### src/rtl/cpu_pkg.sv
// Shared definitions for the 8-bit bus CPU sequencer:
// opcodes, sequencer states, the control word, and per-opcode step counts.
package cpu_pkg;

    localparam logic [3:0] OP_NOP = 4'h0;
    localparam logic [3:0] OP_LDA = 4'h1;
    localparam logic [3:0] OP_ADD = 4'h2;
    localparam logic [3:0] OP_SUB = 4'h3;
    localparam logic [3:0] OP_STA = 4'h4;
    localparam logic [3:0] OP_LDI = 4'h5;
    localparam logic [3:0] OP_JMP = 4'h6;
    localparam logic [3:0] OP_JC  = 4'h7;
    localparam logic [3:0] OP_JZ  = 4'h8;
    localparam logic [3:0] OP_OUT = 4'hE;
    localparam logic [3:0] OP_HLT = 4'hF;

    typedef enum logic [2:0] {
        ST_FETCH  = 3'd0,
        ST_MEM    = 3'd1,
        ST_DECODE = 3'd2,
        ST_EXEC0  = 3'd3,
        ST_EXEC1  = 3'd4,
        ST_EXEC2  = 3'd5,
        ST_HALT   = 3'd6
    } state_t;

    typedef struct packed {
        logic pc_out;
        logic pc_add;
        logic pc_in;
        logic mar_in;
        logic ram_in;
        logic ram_out;
        logic ir_in;
        logic ir_out;
        logic a_in;
        logic a_out;
        logic b_in;
        logic b_out;
        logic alu_out;
        logic alu_sub;
        logic fl_in;
        logic output_in;
    } ctrl_t;

    // Number of execute steps an opcode occupies; every non-HLT opcode uses at least EXEC0.
    function automatic logic [1:0] op_steps(input logic [3:0] op);
        logic [1:0] steps;
        case (op)
            OP_LDA, OP_STA: steps = 2'd2;
            OP_ADD, OP_SUB: steps = 2'd3;
            default:        steps = 2'd1;
        endcase
        return steps;
    endfunction

endpackage

### src/rtl/cpu_ctrl_decode.sv
// Combinational micro-step decoder: maps state, latched opcode and flags
// to the raw (ungated) datapath control word.
module cpu_ctrl_decode
    import cpu_pkg::*;
(
    input  state_t     state,
    input  logic [3:0] opcode,
    input  logic       flag_c,
    input  logic       flag_z,
    output ctrl_t      ctrl
);

    // Decode the enables for the current micro-step; nothing is asserted by default.
    always_comb begin
        ctrl = '0;
        case (state)
            ST_FETCH: begin
                ctrl.pc_out = 1'b1;
                ctrl.mar_in = 1'b1;
            end
            ST_MEM: begin
                ctrl.ram_out = 1'b1;
                ctrl.ir_in   = 1'b1;
                ctrl.pc_add  = 1'b1;
            end
            ST_EXEC0: begin
                case (opcode)
                    OP_LDA, OP_ADD, OP_SUB, OP_STA: begin
                        ctrl.ir_out = 1'b1;
                        ctrl.mar_in = 1'b1;
                    end
                    OP_LDI: begin
                        ctrl.ir_out = 1'b1;
                        ctrl.a_in   = 1'b1;
                    end
                    OP_JMP: begin
                        ctrl.ir_out = 1'b1;
                        ctrl.pc_in  = 1'b1;
                    end
                    OP_JC: begin
                        ctrl.ir_out = flag_c;
                        ctrl.pc_in  = flag_c;
                    end
                    OP_JZ: begin
                        ctrl.ir_out = flag_z;
                        ctrl.pc_in  = flag_z;
                    end
                    OP_OUT: begin
                        ctrl.a_out     = 1'b1;
                        ctrl.output_in = 1'b1;
                    end
                    default: ;
                endcase
            end
            ST_EXEC1: begin
                case (opcode)
                    OP_LDA: begin
                        ctrl.ram_out = 1'b1;
                        ctrl.a_in    = 1'b1;
                    end
                    OP_ADD, OP_SUB: begin
                        ctrl.ram_out = 1'b1;
                        ctrl.b_in    = 1'b1;
                    end
                    OP_STA: begin
                        ctrl.a_out  = 1'b1;
                        ctrl.ram_in = 1'b1;
                    end
                    default: ;
                endcase
            end
            ST_EXEC2: begin
                if (opcode == OP_ADD || opcode == OP_SUB) begin
                    ctrl.alu_out = 1'b1;
                    ctrl.a_in    = 1'b1;
                    ctrl.fl_in   = 1'b1;
                    ctrl.alu_sub = (opcode == OP_SUB);
                end
            end
            default: ;
        endcase
    end

endmodule

### src/rtl/cpu_sequencer.sv
// Fetch/decode/execute sequencer for the 8-bit bus CPU. Holds the state and
// latched opcode, and gates the decoded enables with step_en and rst_n.
module cpu_sequencer
    import cpu_pkg::*;
#(
    parameter int EXEC_STEPS = 3
) (
    input  logic       clk,
    input  logic       rst_n,
    input  logic       step_en,
    input  logic [7:0] ir,
    input  logic       flag_c,
    input  logic       flag_z,
    output logic       pc_out,
    output logic       pc_add,
    output logic       pc_in,
    output logic       mar_in,
    output logic       ram_in,
    output logic       ram_out,
    output logic       ir_in,
    output logic       ir_out,
    output logic       a_in,
    output logic       a_out,
    output logic       b_in,
    output logic       b_out,
    output logic       alu_out,
    output logic       alu_sub,
    output logic       fl_in,
    output logic       output_in,
    output logic       halted,
    output logic [2:0] t_state
);

    state_t     state;
    state_t     state_next;
    logic [3:0] opcode;
    logic [3:0] opcode_next;
    logic [1:0] exec_idx;
    logic       exec_last;
    ctrl_t      ctrl_raw;
    ctrl_t      ctrl;

    cpu_ctrl_decode u_decode (
        .state  (state),
        .opcode (opcode),
        .flag_c (flag_c),
        .flag_z (flag_z),
        .ctrl   (ctrl_raw)
    );

    assign exec_idx  = 2'(state - ST_EXEC0);
    assign exec_last = (int'(exec_idx) + 1 >= int'(op_steps(opcode)))
                    || (int'(exec_idx) + 1 >= EXEC_STEPS);

    // Next-state and opcode-latch logic; everything holds while step_en is low.
    always_comb begin
        state_next  = state;
        opcode_next = opcode;
        if (step_en) begin
            case (state)
                ST_FETCH:  state_next = ST_MEM;
                ST_MEM:    state_next = ST_DECODE;
                ST_DECODE: begin
                    opcode_next = ir[7:4];
                    state_next  = (ir[7:4] == OP_HLT) ? ST_HALT : ST_EXEC0;
                end
                ST_EXEC0, ST_EXEC1, ST_EXEC2:
                    state_next = exec_last ? ST_FETCH : state_t'(state + 3'd1);
                ST_HALT:   state_next = ST_HALT;
                default:   state_next = ST_FETCH;
            endcase
        end
    end

    // State and opcode registers; reset aborts any instruction in flight.
    always_ff @(posedge clk or negedge rst_n) begin
        if (!rst_n) begin
            state  <= ST_FETCH;
            opcode <= OP_NOP;
        end else begin
            state  <= state_next;
            opcode <= opcode_next;
        end
    end

    assign ctrl = (step_en && rst_n) ? ctrl_raw : '0;

    assign pc_out    = ctrl.pc_out;
    assign pc_add    = ctrl.pc_add;
    assign pc_in     = ctrl.pc_in;
    assign mar_in    = ctrl.mar_in;
    assign ram_in    = ctrl.ram_in;
    assign ram_out   = ctrl.ram_out;
    assign ir_in     = ctrl.ir_in;
    assign ir_out    = ctrl.ir_out;
    assign a_in      = ctrl.a_in;
    assign a_out     = ctrl.a_out;
    assign b_in      = ctrl.b_in;
    assign b_out     = ctrl.b_out;
    assign alu_out   = ctrl.alu_out;
    assign alu_sub   = ctrl.alu_sub;
    assign fl_in     = ctrl.fl_in;
    assign output_in = ctrl.output_in;

    assign halted  = (state == ST_HALT);
    assign t_state = state;

endmodule

### config.mk
export PLATFORM = asap7
export DESIGN_NAME = cpu_sequencer
export DESIGN_NICKNAME = d
export VERILOG_FILES = /design/src/rtl/cpu_pkg.sv /design/src/rtl/cpu_ctrl_decode.sv /design/src/rtl/cpu_sequencer.sv
export SDC_FILE = /design/constraint.sdc
export NUM_CORES = 1
export LEC_CHECK = 0
export BUFFER_PORTS_ARGS = -buffer_cell BUFx2_ASAP7_75t_R
export CORE_AREA = 1 1 6.1 6.3
export CORNER = TC
export DETAILED_ROUTE_END_ITERATION = 6
export DIE_AREA = 0 0 7.1 7.3
export GPL_TIMING_DRIVEN = 1
export MAX_ROUTING_LAYER = M5
export PLACE_DENSITY = 0.71
export SLEW_MARGIN = 40
export SYNTH_ARGS = -nofsm -noshare
export SYNTH_HDL_FRONTEND = slang
export SYNTH_SLANG_ARGS = --single-unit
### constraint.sdc
# times in ps, capacitances in fF
create_clock -name clk -period 230 [get_ports clk]
set_input_delay 23 -clock clk [delete_from_list [all_inputs] [get_ports clk]]
set_output_delay 23 -clock clk [all_outputs]
set_load 0.5 [all_outputs]
==> results list, run 1 <==
* Maximum fanout along the worst path: 5
- Timing startpoint of the critical path: t_state[1]
* Post-synthesis sequential area ratio: 24.1%
- Across all layers, the routed design uses 1037 vias.
- Net switching is 42.0% of the power.
- The number of pins with negative max-slew slack in the final report came to 0.
- Mapped Cells: 96
- Most common library cells after synthesis: AND2x2_ASAP7_75t_R (10), AND3x1_ASAP7_75t_R (10), AO21x1_ASAP7_75t_R (8), DFFASRHQNx1_ASAP7_75t_R (7)
* Launching point of the worst reg2reg path: t_state[0]
* Worst path max stage delay: 59 ps
- In this run the power spent charging and discharging nets is 0.000158 W.
- The number of global-route vias before repair came to 1016.
- Die height: 7.30 µm
- In this run, post-CTS hold repair placed 0 buffers.
- CP Data Required Time: 207 ps
* Clock share of power: 8.0%
- Cell type with the largest total area after synthesis: DFFASRHQNx1_ASAP7_75t_R
- After layout, the minimum clock period comes to 268 ps.
- Setup violations remaining at the end of the flow were counted as 16.
- The detailed router finished its first iteration with 24 violations.
- Avg Synthesized Cell Area: 0.115 µm²
- Share of the synthesized area in the top cell type: 24.1%
- The final hold violation count was 0.
- Clk sink count: 7
- Max capacitance violation total: 0
* Slew of the pin with the lowest slew margin: 55.0 ps
* Normalized max-slew margin: 82.8%
* TritonCTS clock tree: built
- The die covers 51.8 µm².
* First-pass GRT wire length: 425 µm
- The total overflow left after global routing is 0.
- Max Clock Skew: 1.75 ps
* N_diodes: 0
- After clock tree synthesis, the clock-pin slew on the worst setup and hold paths is 14 ps.
- The flow ran to the end, but the final reports show violations.
- Number of H-tree levels: 1
- The longest clock path from root to sink contains 2 buffers.
- VDD sags by at most 14.0 mV.
* Cell Chain, Critical Path: BUFx6f, AND3x4, AND3x2, AND2x2, OA211x2, BUFx3
* Top FF cell, synth: DFFASRHQNx1_ASAP7_75t_R
* Category of the critical setup timing path: reg2out
* Total core area: 25.8 µm²
- Power Density: 23500 nW/µm²
* Share of flip-flops with an asynchronous set or reset after synthesis: 100%
* Top cells by area in the synthesized netlist: DFFASRHQNx1_ASAP7_75t_R (24%), AND2x2_ASAP7_75t_R (7.9%), AND3x1_ASAP7_75t_R (7.9%)
* Internal power: 0.000218 W
- In the routed layout, each cell is associated on average with a via count of 5.73.
* Row count: 19
- I/O pin count: 33
* Yosys cell types: 32
* Routed len/inst: 1.43 µm
* Sum of net half-perimeters after detailed placement: 213 µm
- In the final design database the tool counted 157 nets.
- Worst-case hold slack: 1.03 ps
* DP Area: 14.8 µm²
* Fraction of final layout cells sized beyond drive strength 1: 57.3%
- Max Fclk: 3740 MHz
- Slowest cell on crit path: DFFASRHQNx1_ASAP7_75t_R
* Insertion delay to the later sink of the worst-skew pair: 37 ps
- Power share of the sequential group: 20.3%
- Global routing usage summed across all routing layers: 8.43%
- Entering global routing, the biggest net connects 10 pins.
- Startpoint kind of the worst setup timing path: flop
- In this run, synthesis produced a sequential element count of 7.
- Input and output buffers added on the ports amount to 27.
- Post-placement worst setup slack: -9.90 ps
- After detailed routing, the total wire length is 259 µm.
- The first TritonRoute pass finished after 4 iterations.
- Setup repair after global routing missed its margin: yes
* Post-route clock period utilization: 116%
* Comb pwr share: 71.6%
- From synthesis to final layout, the design area changed by 45.2%.
- Root cell of the clock tree: BUFx2_ASAP7_75t_R
- STA classifies the critical path endpoint as an output port.
* RePlAce Congestion: 0.548
* CP Data Arrival Time: 245 ps
- The initial utilization of the core area, before any placement, comes to 42.8%.
- Number of clock buffers inserted by TritonCTS: 3
- After detailed routing, the number of remaining DRC violations is 0.
- In this run the remaining antenna-violating nets after routing total 0.
* Leakage component of the power: 14.5 nW
* Type of the worst min-delay path: in2async
* Slack of the critical path: -37.6 ps
* Post-layout instance area: 16.0 µm²
- For this run, the number of Yosys warnings is 1.
* Die span in x: 7.10 µm
- Summing every instance area after synthesis gives 11.0 µm².
* Violated checks: setup timing
-- cell families after synthesis --
kind of cell           count (synthesis)  synth area share [%]
AO/OA/AOI/OAI                         20                  19.3
AND/OR/NAND/NOR                       46                  41.7
other                                  2                 0.794
flip-flops                             7                  24.1
buffers and inverters                 21                  14.2
-- cell usage in the layout, fill, tap and decap left out, drive strengths merged --
| cell type | netlist | layout |
|---|---|---|
| AO32 | 1 | 1 |
| NAND2 | 6 | 6 |
| NOR2 | 2 | 2 |
| AOI22 | 1 | 1 |
| OA211 | 2 | 2 |
| OR5 | 2 | 2 |
| OR4 | 1 | 1 |
| AND2 | 10 | 10 |
| INV | 11 | 11 |
| BUF | 10 | 51 |
| AO21 | 8 | 8 |
| TIELO | 1 | 1 |
| AND4 | 4 | 4 |
| AO33 | 1 | 1 |
| AND5 | 2 | 2 |
| OR2 | 2 | 2 |
| AND3 | 13 | 13 |
| AO221 | 1 | 1 |
| OA21 | 4 | 4 |
| AOI21 | 1 | 1 |
| TIEHI | 1 | 7 |
| DFFASRHQN | 7 | 7 |
| OAI21 | 1 | 1 |
| OR3 | 4 | 4 |
-- area by class of cell --
type | count | area, µm²
Fill cell | 161 | 9.75
Tap cell | 38 | 1.11
Sequential cell | 7 | 2.65
Timing Repair Buffer | 47 | 4.11
Inverter | 11 | 0.598
Clock buffer | 4 | 0.292
Multi-Input combinational cell | 66 | 6.90
Tie cell | 8 | 0.350
-- power by group through the flow --
stage / clock [W] / sequential [W] / combinational, W
after global routing: 0.0000319 / 0.0000779 / 0.000281
after floorplan: 0 / 0.0000688 / 0.000183
after detailed placement: 0 / 0.0000844 / 0.000228
final: 0.0000302 / 0.0000764 / 0.000269
after global placement: 0 / 0.0000840 / 0.000226
after CTS: 0.0000306 / 0.0000763 / 0.000268
-- state kept, by name, indices dropped and copies added, names as in the netlist --
register and flops:
opcode 4, t_state 3
-- metal layers --
metal	track usage, %	wire [µm]
M7	-	0
M6	-	0
M5	2.82	16
M4	2.27	21
M3	13.8	128
M2	12.5	92
-- critical path: cells and delay by family, from the launching register on --
kind / cells / cell delay [ps]
compound gates: 1 / 24
simple gates: 3 / 83
buf+inv: 2 / 39
flops: 1 / 59
-- through the flow --
step / util (%) / total power, W / instances / setup TNS [ps]
2_1_floorplan: - / 0.000251 / 102 / 0
3_3_place_gp: 57.4 / 0.000310 / 173 / -22.1
3_5_place_dp: 57.4 / 0.000312 / 173 / -35.1
4_1_cts: 62.0 / 0.000375 / 181 / -355
5_1_grt: 62.1 / 0.000390 / 181 / -479
6_report: 62.1 / 0.000376 / 181 / -371
-- repair_timing --
action | in CTS | in global routing
gates resized for setup | 15 | 1
hold endpoints to repair | 0 | 0
setup endpoints to repair | 15 | 20
gates cloned | 0 | 0
pin swaps | 9 | 5
setup buffers | 4 | 0
-- worst paths after layout --
| kind | to | slack, ps | cells after the start |
|---|---|---|---|
| max | a_out | -38 | 6 |
| min | t_state[0] | 1 | 2 |
| max reg2reg | t_state[2] | 3 | 5 |
| min reg2reg | opcode[0] | 82 | 2 |
| max in group asynchronous | opcode[0] | 211 | 2 |
| min in group clk | opcode[2] | 24 | 3 |
Power figures use the tool's default switching activity.
==> inputs of run 2 (changes only) <==
- TNS_END_PERCENT: default -> 50
==> results list, run 2 (synthesis results as in run 1) <==
- The H-tree depth reported by CTS came to 1 (unchanged).
- Number of port buffers: 27 (unchanged)
- The total wire length after detailed routing was 259 µm (unchanged).
- The part of the cycle the worst path needs came to 116% (about the same).
* Root cell of the clock tree: BUFx2_ASAP7_75t_R (unchanged)
* Clk sink count: 7 (unchanged)
- Outcome: finished with violations (unchanged).
- The slew at the pin closest to its max-slew limit was 55.2 ps (was 55.0 ps).
- Utilization after layout: 61.6% (was 62.1%)
- Endpoint of the worst setup timing path: a_out (unchanged)
- The worst flop-to-flop path endpoint is t_state[2] (unchanged).
- Leakage component of the power: 14.3 nW (was 14.5 nW)
- I/O pin count: 33 (unchanged)
- The iteration-0 DRC count of the detailed router is 17 (was 24).
* Max capacitance violation total: 0 (unchanged)
* CP Data Required Time: 207 ps (about the same)
* CTS clk-pin slew, worst paths: 14 ps (about the same)
* Post-placement worst setup slack: -9.90 ps (unchanged)
- The clock insertion delay at the later pin of the skew report is 37 ps (about the same).
* N_diodes: 0 (unchanged)
- Final routed DRC violation total: 0 (unchanged)
- Cell Chain, Critical Path: BUFx6f, AND3x4, AND3x2, AND2x2, OA211x2, BUFx3 (unchanged)
* Setup repair after global routing missed its margin: yes (unchanged)
- The worst setup margin came to -37.5 ps (was -37.6 ps).
- The die area was 51.8 µm² (unchanged).
* Initial Util: 42.8% (unchanged)
- Slowest cell on crit path: DFFASRHQNx1_ASAP7_75t_R (unchanged)
* Pin count of the biggest net entering global routing: 10 (unchanged)
* TritonCTS clock tree: built (unchanged)
* Power Density: 23500 nW/µm² (about the same)
- The maximum ir drop on the vdd rail was 13.9 mV (was 14.0 mV).
- The final hold violation count is 0 (unchanged).
- The aggregate global routing overflow came to 0 (unchanged).
* Type of the worst min-delay path: in2async (unchanged)
* Setup violations, final: 16 (unchanged)
* Setup crit end kind: output port (unchanged)
* # nets final: 157 (unchanged)
- The area inside the core boundary is 25.8 µm² (unchanged).
- The final setup skew came to 1.75 ps (about the same).
- The kind of cell adding the most delay to the critical path is simple AND/OR/NAND/NOR gates (unchanged).
* Worst path max stage delay: 59 ps (about the same)
- Final Max Slew Viols: 0 (unchanged)
- CP Data Arrival Time: 245 ps (about the same)
- The number of cells traversed by the worst register-to-register path was 5 (unchanged).
* First-pass GRT wire length: 418 µm (was 425 µm)
- Violated checks: setup timing (unchanged).
- RePlAce Congestion: 0.548 (unchanged)
* Number of vias after detailed routing: 1049 (was 1037)
* Maximum fanout along the worst path: 5 (unchanged)
- The post-detailed-route wirelength per cell came to 1.43 µm (unchanged).
- The number of CTS-inserted buffers is 3 (unchanged).
- ANT nets after route: 0 (unchanged)
- The count of standard-cell rows is 19 (unchanged).
- The origin of the worst setup path is t_state[1] (unchanged).
- Die span in x: 7.10 µm (unchanged)
- Leading cell types in the layout, fill and taps excluded: BUFx3_ASAP7_75t_R (24), BUFx2_ASAP7_75t_R (22), AND3x1_ASAP7_75t_R (10), AND2x2_ASAP7_75t_R (9), AO21x1_ASAP7_75t_R (8) (was BUFx3_ASAP7_75t_R (24), BUFx2_ASAP7_75t_R (22), AND3x1_ASAP7_75t_R (9), AND2x2_ASAP7_75t_R (9), AO21x1_ASAP7_75t_R (8)).
- Max Fclk: 3740 MHz (about the same)
- Number of standard cells in the final layout excluding fillers: 181 (unchanged)
* Sum of net half-perimeters after detailed placement: 213 µm (unchanged)
- Setup slack on the worst flop-to-flop path: 3 ps (about the same)
* Fraction of final layout cells sized beyond drive strength 1: 55.9% (was 57.3%)
- The die height was 7.30 µm (unchanged).
* Logic depth of the worst setup path including buffers: 6 (unchanged)
- The worst reg2reg path startpoint was t_state[0] (unchanged).
- Period minus WS final: 268 ps (about the same)
- The number of flip-flops under the largest register name was 4 (unchanged).
- The maximum root-to-sink buffer count is 2 (unchanged).
* Most common cell after layout, fill and taps aside: BUFx3_ASAP7_75t_R (unchanged)
* Top reg by flops: opcode (unchanged)
- The type of the worst setup path is reg2out (unchanged).
- The buffers plus inverters on the worst setup path was 2 (unchanged).
- Instance count after placement with tap cells included: 173 (unchanged)
- The number of optimization iterations in the first detailed-route pass was 2 (was 4).
* Global routing usage summed across all routing layers: 8.32% (was 8.43%)
* Routed via count divided by cell count: 5.80 (was 5.73)
- Normalized max-slew margin: 82.8% (about the same)
* Number of global-route vias before repair: 1008 (was 1016)
* Startpoint kind of the worst setup timing path: flop (unchanged)
- Layout overhead on the synthesized area: 44.1% (was 45.2%)
- The number of filler cells placed in the layout came to 160 (was 161).
## run 2: cell types whose count changed in the layout (fill, tap and decap cells not counted)
cell / before / now
INVx2_ASAP7_75t_R: 5 / 4
AND3x4_ASAP7_75t_R: 2 / 1
INVx1_ASAP7_75t_R: 5 / 6
AND3x1_ASAP7_75t_R: 9 / 10
## run 2: worst min path at each step
stage / depth (start not counted) / endpoint / slack, ps
2_1_floorplan: 0 / opcode[0] / 2
3_3_place_gp: 2 / t_state[1] / 43
3_5_place_dp: 2 / t_state[0] / 43
4_1_cts: 2 / t_state[1] / 1
5_1_grt: 2 / t_state[1] / 2
6_report: 2 / t_state[0] / 0.8
## run 2: what timing repair did
| action | CTS | global route |
|---|---|---|
| pin swaps | 5 | 3 |
| resized for setup | 13 | 1 |
| hold buffers | 0 | 0 |
| setup buffers | 3 | 1 |
| setup endpoints to repair | 15 | 19 |
## run 2: final cells by class
type | count | area, µm² | area share [%]
clock buffers | 4 | 0.292 | 1.84
multi-input cells | 66 | 6.78 | 42.7
repair buffers | 47 | 4.11 | 25.9
inverters | 11 | 0.583 | 3.67
well taps | 38 | 1.11 | 6.98
tie cells | 8 | 0.350 | 2.20
flip-flops and latches | 7 | 2.65 | 16.7
## run 2: layer usage
metal	global-route usage, %	routed length [µm]
M6	-	0
M5	2.82	16
M3	13.7	130
M2	12.2	90
M4	2.27	21
M7	-	0
## run 2: worst register-to-register path: stages (launching register included)
cell,delay [ps]
DFFASRHQNx1_ASAP7_75t_R,76
BUFx3_ASAP7_75t_R,32
BUFx4f_ASAP7_75t_R,20
AND5x1_ASAP7_75t_R,39
AO221x1_ASAP7_75t_R,22
OA21x2_ASAP7_75t_R,22
## run 2: through the flow
step / setup TNS, ps / hold slack (ps) / power [W] / cell area [µm²]
4_1_cts: -380 / 1.11 / 0.000366 / 15.7
3_5_place_dp: -35.1 / 43.3 / 0.000312 / 14.8
3_3_place_gp: -22.1 / 43.1 / 0.000310 / 14.8
2_1_floorplan: 0 / 1.84 / 0.000251 / 11.3
5_1_grt: -477 / 1.56 / 0.000388 / 15.9
6_report: -365 / 0.806 / 0.000374 / 15.9
## run 2: report_power, final
part | total, W | internal, W | leakage [nW] | switching [W]
Combinational | 0.000267 | 0.000141 | 12.9 | 0.000126
Clock | 0.0000302 | 0.0000174 | 0.273 | 0.0000128
Sequential | 0.0000762 | 0.0000582 | 1.18 | 0.0000180
Total | 0.000374 | 0.000217 | 14.3 | 0.000157
==> inputs of run 3 (changes only) <==
- ABC_AREA: default -> 1
- CORE_AREA: 1 1 6.1 6.3 -> 1 1 7.3 5.7
- DIE_AREA: 0 0 7.1 7.3 -> 0 0 8.3 6.7
- PLACE_DENSITY: 0.71 -> 0.7
==> results list, run 3 <==
- The M3 demand-to-capacity share in global routing came to 10.5% (was 13.7%).
- The maximum ir drop on the vdd rail came to 4.62 mV (was 13.9 mV).
* CP Data Required Time: 207 ps (about the same)
- Post-route clock period utilization: 117% (was 116%)
- Summed instance area of the synthesized netlist: 12.0 µm² (was 11.0 µm²)
* Number of global-route vias before repair: 987 (was 1008)
- The number of filler cells placed in the layout is 155 (was 160).
* Insertion delay to the later sink of the worst-skew pair: 36 ps (was 37 ps)
- Global routing usage on M2: 13.8% (was 12.2%)
* Most common library cells after synthesis: NAND2x1_ASAP7_75t_R (13), NOR2x1_ASAP7_75t_R (12), AO21x1_ASAP7_75t_R (7), DFFASRHQNx1_ASAP7_75t_R (7), INVx1_ASAP7_75t_R (7) (was AND2x2_ASAP7_75t_R (10), AND3x1_ASAP7_75t_R (10), AO21x1_ASAP7_75t_R (8), DFFASRHQNx1_ASAP7_75t_R (7))
- Cell Chain, Critical Path: INVx1, OR3x1, NOR2x1, NOR2x1, AOI21x1, BUFx3 (was BUFx6f, AND3x4, AND3x2, AND2x2, OA211x2, BUFx3)
* CP Data Arrival Time: 245 ps (about the same)
* Pwr Total: 0.000465 W (was 0.000374 W)
* Setup TNS Final: -338 ps (was -365 ps)
- The class of the most critical hold timing path is in2reg (was in2async).
* Fraction of final layout cells sized beyond drive strength 1: 52.6% (was 55.9%)
* Number of clock buffers inserted by TritonCTS: 3 (unchanged)
* RePlAce Congestion: 0.505 (was 0.548)
- The synthesis-to-layout area growth was 44.6% (was 44.1%).
* Total core area: 28.8 µm² (was 25.8 µm²)
- Top FF cell, synth: DFFASRHQNx1_ASAP7_75t_R (unchanged)
- Max reg flops: 4 (unchanged)
- Die height: 6.70 µm (was 7.30 µm)
- Count leader, synth: NAND2x1_ASAP7_75t_R
* Slack of the critical path: -38.3 ps (was -37.5 ps)
* Routed len/inst: 1.29 µm (was 1.43 µm)
- Top cells by area in the synthesized netlist: DFFASRHQNx1_ASAP7_75t_R (22%), NAND2x1_ASAP7_75t_R (9.4%), NOR2x1_ASAP7_75t_R (8.7%) (was DFFASRHQNx1_ASAP7_75t_R (24%), AND2x2_ASAP7_75t_R (7.9%), AND3x1_ASAP7_75t_R (7.9%)).
- The cell at the root of the clock tree was BUFx2_ASAP7_75t_R (unchanged).
- Among the stages of the critical path, the cell type that occurs most often is NOR2x1_ASAP7_75t_R.
- The count of standard-cell rows was 17 (was 19).
* Number of buffers and inverters on the critical path: 2 (unchanged)
* Die span in x: 8.30 µm (was 7.10 µm)
- Power Density: 26700 nW/µm² (was 23500 nW/µm²)
- The share of the synthesized area in the top cell type is 22.0% (was 24.1%).
- The highest-utilization routing layer at the global route stage is M2 (was M3).
- Maximum fanout along the worst path: 6 (was 5)
- Violated checks: setup timing (unchanged)
- The type of the worst setup path is reg2out (unchanged).
* Final hold violation count: 0 (unchanged)
- Normalized max-slew margin: 77.5% (was 82.8%)
- The CTS clock-pin slew for the worst setup and hold paths came to 14 ps (about the same).
- Instance count after placement with tap cells included: 175 (was 173)
- Post-synthesis sequential area ratio: 22.0% (was 24.1%)
- Number of port buffers: 27 (unchanged)
- The type of element launching the critical path is a flop (unchanged).
* Post-layout instance area: 17.4 µm² (was 15.9 µm²)
* Synthesis warning total: 1 (unchanged)
- The H-tree depth reported by CTS is 1 (unchanged).
- The first-pass GRT wire length came to 412 µm (was 418 µm).
- The total wire length after detailed routing is 246 µm (was 259 µm).
- ANT nets after route: 0 (unchanged)
- The number of diodes came to 0 (unchanged).
* Slowest cell on crit path: DFFASRHQNx1_ASAP7_75t_R (unchanged)
- The synthesized netlist cell count is 102 (was 96).
- Congestion Overflow GR: 0 (unchanged)
- The CTS tree is built (unchanged).
- Leading cell types in the layout, fill and taps excluded: BUFx3_ASAP7_75t_R (30), BUFx2_ASAP7_75t_R (21), NAND2x1_ASAP7_75t_R (11), NOR2x1_ASAP7_75t_R (11) (was BUFx3_ASAP7_75t_R (24), BUFx2_ASAP7_75t_R (22), AND3x1_ASAP7_75t_R (10), AND2x2_ASAP7_75t_R (9), AO21x1_ASAP7_75t_R (8)).
- I/O pin count: 33 (unchanged)
- The slew at the pin closest to its max-slew limit came to 71.9 ps (was 55.2 ps).
* Top reg by flops: opcode (unchanged)
* Number of standard cells in the final layout excluding fillers: 190 (was 181)
- Count of routing violations after the opening detailed-route iteration: 16 (was 17)
* Avg Synthesized Cell Area: 0.118 µm² (was 0.115 µm²)
- The number of library cell types mapped by synthesis is 32 (unchanged).
* Post-synthesis sequential element count: 7 (unchanged)
- The count of nets after finishing came to 170 (was 157).
- The largest net degree at the start of global routing came to 10 (unchanged).
- Max Clock Skew: 1.79 ps (was 1.75 ps)
- The cell taking the most area after synthesis was DFFASRHQNx1_ASAP7_75t_R (unchanged).
- Final routed DRC violation total: 0 (unchanged)
- Global routing usage summed across all routing layers: 7.45% (was 8.32%)
- DP Area: 15.6 µm² (was 14.8 µm²)
* Final Max Slew Viols: 0 (unchanged)
- Pre-Repair DR Iteration Count: 2 (unchanged)
- Period minus WS final: 268 ps (about the same)
- Max Fclk: 3730 MHz (was 3740 MHz)
- The type of element capturing the critical path was an output port (unchanged).
- Routed via count divided by cell count: 5.55 (was 5.80)
- Initial Util: 41.9% (was 42.8%)
- The commonest non-fill, non-tap cell in the layout was BUFx3_ASAP7_75t_R (unchanged).
* Sum of net half-perimeters after detailed placement: 203 µm (was 213 µm)
* Worst path max stage delay: 79 ps (was 59 ps)
- Leakage component of the power: 16.0 nW (was 14.3 nW)
* Die Area: 55.6 µm² (was 51.8 µm²)
* Clk sink count: 7 (unchanged)
- Outcome: finished with violations (unchanged)
- The total via count in the routed design was 1054 (was 1049).
* M4 global-route usage: 1.81% (was 2.27%)
* Max capacitance violation total: 0 (unchanged)
* Gate family responsible for the most delay along the worst path: flip-flops (was simple AND/OR/NAND/NOR gates)
- Setup violations, final: 15 (was 16)
- The maximum root-to-sink buffer count was 2 (unchanged).
* Setup repair after global routing missed its margin: yes (unchanged)
- The async set or reset register ratio after synthesis was 100% (unchanged).
-- run 3: cell count changes in the layout (fill, tap and decap cells not counted), moves of 3 or more --
cell / change
NOR2x1_ASAP7_75t_R: +10
AND3x1_ASAP7_75t_R: -4
AND2x2_ASAP7_75t_R: -5
NAND2x2_ASAP7_75t_R: +5
NAND2x1_ASAP7_75t_R: +5
OAI21x1_ASAP7_75t_R: +3
AOI21x1_ASAP7_75t_R: +5
BUFx3_ASAP7_75t_R: +6
-- run 3: final cells by class --
type                       count  area [µm²]  share of cell area [%]
inverter                      12       0.904                    5.19
tie                            8       0.350                    2.01
sequential                     7        2.65                    15.2
timing repair buffer          52        4.59                    26.4
clock buffer                   4       0.292                    1.68
tap                           34       0.991                    5.70
multi-input combinational     73        7.63                    43.8
-- run 3: cells by family (layout without fill, tap and decap cells) --
group / Yosys count / count (layout) / synth area share [%]
buf+inv: 20 / 68 / 15.4
compound gates: 21 / 21 / 18.9
simple gates: 52 / 52 / 43.0
other cells: 2 / 8 / 0.726
flops: 7 / 7 / 22.0
-- run 3: layer usage --
| layer | routed length, µm | vias to the layer above |
|---|---|---|
| M3 | 111 | 59 |
| M2 | 105 | 556 |
| M5 | 7 | 0 |
| M7 | 0 | - |
| M4 | 22 | 13 |
| M1 | - | 426 |
| M6 | 0 | 0 |
-- run 3: final timing paths --
| kind | from | slack [ps] | to | depth (start not counted) |
|---|---|---|---|---|
| worst max-delay path | opcode[2] | -38 | a_in | 6 |
| worst min-delay path | ir[7] | 9 | opcode[3] | 2 |
| worst max register to register | opcode[1] | 1 | t_state[2] | 8 |
| worst min register to register | t_state[2] | 93 | t_state[2] | 4 |
| max in group asynchronous | rst_n | 197 | t_state[0] | 3 |
| min in group asynchronous | rst_n | 14 | opcode[0] | 3 |
-- run 3: stage by stage --
| stage | worst slack [ps] | hold WS (ps) | util (%) |
|---|---|---|---|
| floorplan | 6.37 | 1.84 | - |
| global placement | 0.209 | 39.1 | 54.4 |
| detailed placement | -1.35 | 39.6 | 54.4 |
| CTS | -38.3 | 8.50 | 58.5 |
| global route | -45.0 | 6.86 | 60.5 |
| finish | -38.3 | 8.81 | 60.5 |
-- run 3: where the power goes --
group	switching (W)	internal, W	total (W)
sequential	0.0000186	0.0000618	0.0000803
combinational	0.000182	0.000173	0.000355
clock	0.0000122	0.0000175	0.0000296
-- run 3: timing repair --
item,CTS,global route
setup endpoints to repair,15,20
pin swaps,11,8
endpoints found under the hold margin,7,0
hold buffers,1,0
setup buffers,6,4
gates resized for setup,11,7
